File: config.mk
export PLATFORM = asap7
export DESIGN_NAME = water_dispenser
export DESIGN_NICKNAME = d
export VERILOG_FILES = /design/src/rtl/water_dispenser.sv
export SDC_FILE = /design/constraint.sdc
export NUM_CORES = 1
export LEC_CHECK = 0
export ABC_AREA = 1
export BUFFER_PORTS_ARGS = -buffer_cell BUFx2_ASAP7_75t_R
export CAP_MARGIN = 30
export CORE_UTILIZATION = 46
export CORNER = TC
export DETAILED_ROUTE_END_ITERATION = 8
export PLACE_DENSITY = 0.65
export SYNTH_ARGS = -nofsm -noshare
export SYNTH_HDL_FRONTEND = slang
export SYNTH_SLANG_ARGS = --single-unit
File: constraint.sdc
# times in ps, capacitances in fF
create_clock -name clock -period 600 [get_ports clock]
set_clock_uncertainty 15 [all_clocks]
set_input_delay 90 -clock clock [delete_from_list [all_inputs] [get_ports clock]]
set_output_delay 90 -clock clock [all_outputs]
set_load 2 [all_outputs]
File: src/rtl/water_dispenser.sv
// water_dispenser
//   Digit-entry controller for a water dispenser. The user keys a volume in
//   millilitres one decimal digit at a time (slide switches + add button),
//   starts dispensing with ok, and clears or aborts with cancel. During
//   dispensing the registered amount counts down once every CYC cycles.
//
// Parameters
//   NS_PER_ML        dispensing time per millilitre, in ns
//   CLOCK_PERIOD_NS  clock period in ns
//
// Ports
//   clock               system clock, rising edge
//   reset               synchronous, active-high reset
//   switches[9:0]       digit selectors, lowest set index is the digit
//   button_add          active-low, append the selected digit
//   button_ok           active-low, start dispensing
//   button_cancel       active-low, clear entry / abort dispensing
//   total_amount_in_ml  entered volume (IDLE) or remaining volume (DISPENSING)
//   state_dbg           current FSM state (0 = IDLE, 1 = DISPENSING)
//
// Handshake: there is no valid/ready interface; each button press yields
// exactly one single-cycle event on the falling edge of the synchronized
// button level, acted on three clocks after the low level is first sampled.
module water_dispenser #(
  parameter int NS_PER_ML       = 1_000_000,
  parameter int CLOCK_PERIOD_NS = 20
) (
  input  logic        clock,
  input  logic        reset,
  input  logic [9:0]  switches,
  input  logic        button_add,
  input  logic        button_ok,
  input  logic        button_cancel,
  output logic [31:0] total_amount_in_ml,
  output logic        state_dbg
);

  localparam int CYC_RAW = (NS_PER_ML + CLOCK_PERIOD_NS - 1) / CLOCK_PERIOD_NS;
  localparam int CYC     = (CYC_RAW < 1) ? 1 : CYC_RAW;
  localparam int TW      = (CYC > 1) ? $clog2(CYC) : 1;
  localparam logic [TW-1:0] TICK_LAST = TW'(CYC - 1);

  typedef enum logic {
    IDLE       = 1'b0,
    DISPENSING = 1'b1
  } state_t;

  // Button vectors are ordered {cancel, ok, add}.
  logic [9:0] sw_s1, sw_s2;
  logic [2:0] btn_s1, btn_s2, btn_s3;
  logic [2:0] evt_q;

  state_t          state, state_n;
  logic [13:0]     amount, amount_n;
  logic [2:0]      count, count_n;
  logic [TW-1:0]   tick, tick_n;

  logic [3:0]      digit;
  logic            digit_valid;

  // Synchronizers preset to the idle levels so reset never creates an event.
  // The edge detector output is registered, giving the N+3 action latency.
  always_ff @(posedge clock) begin
    if (reset) begin
      sw_s1  <= '0;
      sw_s2  <= '0;
      btn_s1 <= 3'b111;
      btn_s2 <= 3'b111;
      btn_s3 <= 3'b111;
      evt_q  <= '0;
    end else begin
      sw_s1  <= switches;
      sw_s2  <= sw_s1;
      btn_s1 <= {button_cancel, button_ok, button_add};
      btn_s2 <= btn_s1;
      btn_s3 <= btn_s2;
      evt_q  <= btn_s3 & ~btn_s2;
    end
  end

  // Lowest set switch wins; scanning downward lets the lowest index land last.
  always_comb begin
    digit = '0;
    for (int i = 9; i >= 0; i--) begin
      if (sw_s2[i]) digit = 4'(i);
    end
  end

  assign digit_valid = |sw_s2;

  always_comb begin
    state_n  = state;
    amount_n = amount;
    count_n  = count;
    tick_n   = tick;
    case (state)
      IDLE: begin
        if (evt_q[2]) begin
          amount_n = '0;
          count_n  = '0;
        end else if (evt_q[1]) begin
          if (amount != '0) begin
            state_n = DISPENSING;
            tick_n  = '0;
          end
        end else if (evt_q[0] && digit_valid && (count < 3'd4)) begin
          amount_n = amount * 14'd10 + {10'd0, digit};
          count_n  = count + 3'd1;
        end
      end
      DISPENSING: begin
        if (evt_q[2]) begin
          state_n  = IDLE;
          amount_n = '0;
          count_n  = '0;
          tick_n   = '0;
        end else if (tick == TICK_LAST) begin
          tick_n   = '0;
          amount_n = amount - 14'd1;
          if (amount == 14'd1) begin
            state_n = IDLE;
            count_n = '0;
          end
        end else begin
          tick_n = tick + TW'(1);
        end
      end
      default: state_n = IDLE;
    endcase
  end

  always_ff @(posedge clock) begin
    if (reset) begin
      state  <= IDLE;
      amount <= '0;
      count  <= '0;
      tick   <= '0;
    end else begin
      state  <= state_n;
      amount <= amount_n;
      count  <= count_n;
      tick   <= tick_n;
    end
  end

  assign total_amount_in_ml = {18'd0, amount};
  assign state_dbg          = state;

endmodule

==> results of run 1 <==
==> report_power, final <==
part / internal (mW) / switching (mW) / leakage [nW]
clock network: 0.0517 / 0.0535 / 2.56
registers: 0.143 / 0.0195 / 14.7
logic: 0.0952 / 0.111 / 37.0
==> cells by family after synthesis <==
kind of cell               after synthesis  share of synthesized area
AOI/OAI and AO/OA                      106                      0.184
xor gates and xnor gates                33                     0.0858
adders and majority gates                2                    0.00656
buffers and inverters                  110                      0.105
DFF                                     66                      0.309
other                                    1                   0.000703
and+or+nand+nor                        192                      0.308
==> sequential cells by signal, summed over array words and instances, names as in the netlist <==
signal and count:
amount 14, btn_s1 3, btn_s2 3, btn_s3 3, count 3, evt_q 3
state_dbg 1, sw_s1 10, sw_s2 10, tick 16
==> final cells by class <==
type / instances / area, sq um
multi-input cells: 333 / 36.4
flip-flops and latches: 66 / 19.2
clock inverters: 5 / 0.714
repair buffers: 29 / 2.11
tie cells: 18 / 0.787
inverters: 73 / 3.25
clock buffers: 11 / 1.47
fillers: 693 / 64.6
well taps: 84 / 2.45
==> metrics by stage <==
stage / cells / setup WS [ps] / utilization
finish: 619 / 155 / 0.507
global route: 619 / 135 / 0.507
CTS: 619 / 152 / 0.507
detailed placement: 603 / 152 / 0.490
global placement: 603 / 158 / 0.490
floorplan: 527 / 187 / -
==> critical path, cell delays in order, from the launching register on <==
cell and delay [ps]:
DFFHQNx1 94, XOR2x2 53, AND2x2 24, FAx1 38, AOI21x1 25, AOI21x1 31
NOR2x1 22, OAI21x1 29, NOR3x2 28, NAND2x2 25, OA21x2 28, NAND2x1 10
AOI21x1 12
==> path summary, 6_finish.rpt <==
path / slack [ps] / cells after the start / startpoint / to
hold reg to reg: 28 / 1 / btn_s1[2] / btn_s2[2]
hold / removal: 28 / 1 / btn_s1[2] / btn_s2[2]
setup reg to reg: 155 / 12 / amount[1] / amount[12]
setup / recovery: 155 / 12 / amount[1] / amount[12]
==> routing by layer <==
layer / wire, um / global-route usage
M7: 0 / 0
M6: 0 / 0
M4: 48 / 0.0195
M2: 382 / 0.139
M5: 36 / 0.0238
M3: 481 / 0.144
==> synthesized netlist by cell type, types with 3 or more instances <==
master and n:
OA211x2 4, BUFx2 27, NAND2x2 4, NOR2x2 4, BUFx6f 7, XNOR2x2 3
NOR2x1 50, OA21x2 16, OR2x2 3, AOI211x1 4, OAI21x1 16, OR3x1 10
NAND3x1 6, NOR3x1 3, NAND2x1 48, AND2x2 31, DFFHQNx1 66, XOR2x2 27
NOR3x2 3, AOI21x1 23, OR5x1 4, AO21x1 36, AND3x1 17, OR4x1 3
INVx1 70
==> results.yml, run 1 <==
clocking:
  numCtsBuffers: 9
  cts_setup_buffers: 0
  cts-root-buf: "BUFx4"
  cts_htree_levels: 3
  cts.sinks: 66
  post_cts_resized: 0
  cts_buffer_depth: 2
  clk_pin_slew_ps: 26
  clkLatencyLatePin_ps: 64
  ctsHoldBuffers: 0
  cts_tree: "done"
finish:
  fin_nets: 547
  final_cell_mix: "70 x INVx1, 66 x DFFHQNx1, 50 x NOR2x1, 48 x NAND2x1, 36 x AO21x1"
  fin_area_sq_um: 66.4
  drive_gt1_frac: 0.279
  layout_commonest_cell: "INVx1"
  diodes: 0
  syn2layout_area_growth_pct: 6.73
routing:
  via_per_inst: 6.17
  wire_per_inst_um: 1.53
  ant_nets: 0
  drtIter0Drc: 47
  drt-total-wl_um: 948
  vias: 3820
  drt_drc_violations_left: 0
  dr.pass1.iters: 2
sta:
  slew_violations: 0
  fmax_mhz: 2240
  worst_slew_pin_slew_ps: 182
  whs_ps: 28.1
  slew_headroom: 0.430
  setup_violations: 0
  hold_viol: 0
  period_share: 0.742
  fin_tns_setup_ps: 0
  grt_setup_unrepaired: "false"
  finalCriticalPeriod_ps: 445
critical_path:
  cp_max_fo: 9
  required_ps: 637
  worst-setup-path-type: "register to register"
  critPathLaunchType: "register"
  crit_arrival_ps: 482
  endpoint_kind: "register"
placement:
  place_area_sq_um: 64.2
  dp_hpwl_um: 740
  portBuffers: 29
  place_congestion: 0.512
yosys:
  synth.largest_area_cell: "DFFHQNx1"
  synth_top_area_share: 0.309
  postSynthAreaPerCell_sq_um: 0.122
  synthArstFlopShare: 0
  synth_area_leaders: "DFFHQNx1 31%, NOR2x1 7.0%, XOR2x2 7.0%, NAND2x1 6.7%, AO21x1 5.1%"
  syn-cell-area_sq_um: 62.2
  ys_warn_count: 1
  synth-seq-area-share: 0.309
  yosys.cell_types.count: 41
  ys_seq_elements: 66
  synthFlopType: "DFFHQNx1"
  syn_inst: 510
global_route:
  globalRoute.totalOverflow: 0
  track_usage: 0.0674
  grt_max_degree: 30
  grt_pass1_wl_um: 1600
  grt_pass1_vias: 3667
power:
  cellPowerDensity_nw_per_um2: 7150
  power_uw: 475
  peakVddDrop_v: 0.00163
  p_leak_nw: 54.2
min_path:
  worstHoldPathType: "register to register"
status:
  outcome: "finished clean"
run:
  maxCapViolations: 0
die:
  rows: 42
  die_x_um: 13.6
  core-area_sq_um: 131
  ios: 48
  start_util: 0.475
  die_y_um: 13.6
  die_area_sq_um: 186
No activity file was read; power rests on OpenSTA's default activity.
==> run 2: changes to the inputs <==
Settings changed: PLACE_DENSITY 0.65 to 0.68.
Clock period 600 ps to 380 ps, I/O delays scaled along.
==> results.yml, run 2 (same netlist as run 1, synthesis figures left out) <==
status:
  outcome: "finished clean"
min_path:
  hold_depth: 3
  worstHoldPathType: "primary input to register"
  hold_path_end: "sw_s1[5]"
  hp-start: "switches[5]"
finish:
  largest_register_ffs: 16
  drive_gt1_frac: 0.346
  top_register: "tick"
  diodes: 0
  final_cell_mix: "70 x INVx1, 66 x DFFHQNx1, 49 x NOR2x1, 48 x NAND2x1, 42 x BUFx2"
  n_fill_cell: 709
  syn2layout_area_growth_pct: 13.9
  fin_nets: 602
  fin_area_sq_um: 70.9
  layout_commonest_cell: "INVx1"
  reg_top3: "tick (16), amount (14)"
sta:
  setup_violations: 0
  period_share: 0.979
  hold_viol: 0
  layout_setup_ws_ps: 8.16
  slew_headroom: 0.437
  worst_slew_pin_slew_ps: 180
  fin_tns_setup_ps: 0
  finalCriticalPeriod_ps: 372
  fmax_mhz: 2690
  whs_ps: 13.1
  grt_setup_unrepaired: "true"
  slew_violations: 0
critical_path:
  cp_slowest_stage_delay_ps: 63
  r2r_end: "amount[12]"
  critPathLaunchType: "register"
  rrSetupSlack_ps: 8
  slowest_stage: "DFFHQNx1"
  crit_arrival_ps: 408
  worst-setup-path-type: "register to register"
  cp_cell_sequence: "XOR2x2 -> AND2x4 -> FAx1 -> AOI21x1 -> AOI21x1 -> NOR2x1 -> OAI21x1 -> NOR3x2 -> NAND2x2 -> OA21x2 -> NAND2x1 -> AOI21x1"
  cpMostUsedCell: "AOI21x1"
  cp_max_fo: 5
  r2r_start: "amount[1]"
  endpoint_kind: "register"
  required_ps: 416
  reg2reg_depth: 12
global_route:
  grt_max_degree: 28
  globalRoute.totalOverflow: 0
  grt_pass1_wl_um: 1690
  grt_pass1_vias: 3912
  track_usage: 0.0703
power:
  p_int_uw: 486
  cellPowerDensity_nw_per_um2: 11100
  p_leak_nw: 62.1
  switchingPower_uw: 299
  power_frac_seq: 0.307
  sw_frac_of_total: 0.381
  peakVddDrop_v: 0.00222
  p_comb_frac: 0.493
  pwr-share-clk: 0.200
clocking:
  cts-root-buf: "BUFx4"
  cts_tree: "done"
  cts_htree_levels: 3
  cts.sinks: 66
  clkLatencyLatePin_ps: 63
  clk_pin_slew_ps: 24
  numCtsBuffers: 9
  cts_buffer_depth: 2
placement:
  place_area_sq_um: 67.6
  place_congestion: 0.533
  dp_hpwl_um: 778
  post-place-ws_ps: -9.53
  portBuffers: 29
die:
  die_y_um: 13.6
  die_area_sq_um: 186
  core-area_sq_um: 131
  ios: 48
  rows: 42
  die_x_um: 13.6
  start_util: 0.475
routing:
  drt-total-wl_um: 1000
  wire_per_inst_um: 1.49
  dr.pass1.iters: 4
  vias: 4115
  via_per_inst: 6.11
  drtIter0Drc: 58
  drt_drc_violations_left: 0
  ant_nets: 0
run:
  maxCapViolations: 0
-- run 2: cell type report --
| cell class | instances | area, sq um | area share |
|---|---|---|---|
| multi-input cells | 333 | 36.5 | 0.515 |
| flip-flops and latches | 66 | 19.2 | 0.272 |
| repair buffers | 84 | 6.85 | 0.0967 |
| inverters | 73 | 3.25 | 0.0459 |
| well taps | 84 | 2.45 | 0.0346 |
| clock buffers | 10 | 1.36 | 0.0191 |
| tie cells | 18 | 0.787 | 0.0111 |
| clock inverters | 5 | 0.437 | 0.00617 |
-- run 2: what timing repair did --
| item | 4_1_cts | 5_1_grt |
|---|---|---|
| setup buffers | 1 | 4 |
| pin swaps | 1 | 2 |
| hold buffers | 13 | 0 |
| setup endpoints to repair | 3 | 6 |
| hold endpoints to repair | 13 | 0 |
| gates resized for setup | 0 | 1 |
-- run 2: through the flow --
stage           util  total power [mW]  std cells
2_1_floorplan      -             0.572        527
3_3_place_gp   0.516             0.630        640
3_5_place_dp   0.516             0.632        640
4_1_cts        0.538             0.786        669
5_1_grt        0.541             0.814        673
6_report       0.541             0.785        673
-- run 2: how the worst max path moves through the flow --
stage / start / to / cells past startpoint
after floorplan: amount[1] / amount[12] / 13
after global placement: amount[2] / amount[12] / 12
after detailed placement: amount[2] / amount[12] / 12
after CTS: amount[4] / amount[12] / 11
after global routing: amount[1] / amount[13] / 14
final: amount[1] / amount[12] / 12
-- run 2: power by group through the flow --
stage                     logic [mW]  registers [mW]  clock network, mW
after floorplan                0.327           0.245                  0
after global placement         0.380           0.250                  0
after detailed placement       0.382           0.250                  0
after CTS                      0.386           0.241              0.159
after global routing           0.406           0.242              0.166
final                          0.387           0.241              0.157
-- run 2: layer usage --
layer / wire [um] / GRT usage / part of all wire
M2: 406 / 0.157 / 0.41
M6: 0 / 0 / 0
M7: 0 / 0 / 0
M4: 64 / 0.0173 / 0.064
M3: 491 / 0.141 / 0.49
M5: 38 / 0.0272 / 0.038
-- run 2: worst max-delay path, delay by kind of cell, from the launching register on --
kind,cells,cell delay [ps]
fa+ha+maj,1,31
simple gates,5,99
flops,1,63
xor+xnor,1,36
compound gates,5,114
==> run 3: changes to the inputs <==
Settings changed: PLACE_DENSITY 0.68 to unset, PLACE_DENSITY_LB_ADDON set to 0.12, SETUP_SLACK_MARGIN set to 15.0.
==> results.yml, run 3 (same netlist as run 1, synthesis figures left out) <==
status:
  outcome: "finished clean"
die:
  die_y_um: 13.6
  die_area_sq_um: 186
  core-area_sq_um: 131
  die_x_um: 13.6
  rows: 42
  start_util: 0.475
  ios: 48
global_route:
  use_m3: 0.156
  grt_pass1_wl_um: 1700
  grt_pass1_vias: 3977
  track_usage: 0.0712
  grt_max_degree: 29
  top_usage_layer: "M3"
  gr-usage-m2: 0.145
  globalRoute.totalOverflow: 0
  use_m4: 0.0160
finish:
  layout_commonest_cell: "INVx1"
  drive_gt1_frac: 0.355
  final_cell_mix: "67 x INVx1, 65 x DFFHQNx1, 50 x NOR2x1, 48 x NAND2x1, 42 x BUFx2"
  top_register: "tick"
  multi_input_area_sq_um: 36.4
  seqCellArea_sq_um: 19.3
  final_core_util: 0.549
  syn2layout_area_growth_pct: 15.5
  largest_register_ffs: 16
  reg_top3: "tick (16), amount (14)"
  n_fill_cell: 718
  diodes: 0
  fin_nets: 601
clocking:
  cts_tree: "done"
  cts_buffer_depth: 2
  clk_pin_slew_ps: 25
  cts-root-buf: "BUFx4"
  numCtsBuffers: 9
  cts_htree_levels: 3
  clkLatencyLatePin_ps: 63
  cts.sinks: 66
placement:
  portBuffers: 29
  place_congestion: 0.534
  dp_hpwl_um: 796
critical_path:
  crit_arrival_ps: 407
  endpoint_kind: "register"
  worst-setup-path-type: "register to register"
  critPathLaunchType: "register"
  cp_max_fo: 5
  required_ps: 415
routing:
  vias: 4021
  drt-total-wl_um: 1010
  via_per_inst: 5.97
  ant_nets: 0
  drtIter0Drc: 54
  dr.pass1.iters: 3
  wire_per_inst_um: 1.50
  drt_drc_violations_left: 0
sta:
  finalCriticalPeriod_ps: 372
  slew_violations: 0
  grt_setup_unrepaired: "true"
  slew_headroom: 0.461
  fin_tns_setup_ps: 0
  setup_violations: 0
  period_share: 0.979
  hold_viol: 0
  fmax_mhz: 2690
  worst_slew_pin_slew_ps: 172
min_path:
  worstHoldPathType: "primary input to register"
power:
  p_leak_nw: 64.3
  cellPowerDensity_nw_per_um2: 11800
  power_uw: 847
  peakVddDrop_v: 0.00414
run:
  maxCapViolations: 0
run 3: power breakdown:
part           internal (mW)  switching (mW)  leakage (nW)
clock                  0.139          0.0795          3.87
sequential             0.227          0.0164          14.7
combinational          0.185           0.200          45.7
run 3: per-stage QoR:
step / cell area, sq um / instances / hold slack, ps / worst slack, ps
2_1_floorplan: 63.0 / 527 / 30.7 / -23.9
3_3_place_gp: 66.7 / 629 / 30.8 / 3.86
3_5_place_dp: 66.7 / 629 / 31.2 / 0.158
4_1_cts: 70.8 / 662 / 12.2 / 1.29
5_1_grt: 71.9 / 673 / 9.57 / -7.53
6_report: 71.9 / 673 / 14.1 / 8.02
run 3: what timing repair did:
item | CTS | global route
setup endpoints to repair | 9 | 22
pin swaps | 5 | 12
endpoints found under the hold margin | 13 | 0
hold buffers | 13 | 0
setup buffers | 4 | 11
resized for setup | 2 | 6
run 3: worst paths after layout:
check                    from    endpoint  slack (ps)  cells past startpoint
setup / recovery    amount[5]  amount[12]           8                     11
hold reg to reg     btn_s1[1]   btn_s2[1]          28                      1
setup reg to reg    amount[5]  amount[12]           8                     11
hold / removal    switches[2]    sw_s1[2]          14                      3
run 3: cell type report:
| cell class | count | share of cell area |
|---|---|---|
| clock buffer | 14 | 0.0355 |
| clock inverter | 2 | 0.00243 |
| inverter | 73 | 0.0466 |
| multi-input combinational | 333 | 0.507 |
| sequential | 66 | 0.268 |
| tap | 84 | 0.0341 |
| tie | 18 | 0.0110 |
| timing repair buffer | 83 | 0.0957 |
run 3: critical path, stage by stage (launching register included):
cell	delay, ps
DFFHQNx1	65
BUFx3	32
XOR2x2	32
XOR2x2	41
AND2x2	23
AOI21x1	14
XOR2x2	42
NOR2x1	20
NAND2x2	24
OA21x2	28
NAND2x1	10
AOI21x1	12
run 3: metal layers:
layer | up-vias | wire (um)
M2 | 2143 | 397
M6 | 0 | 0
M4 | 43 | 41
M5 | 0 | 38
M3 | 109 | 531
M1 | 1726 | -
M7 | - | 0
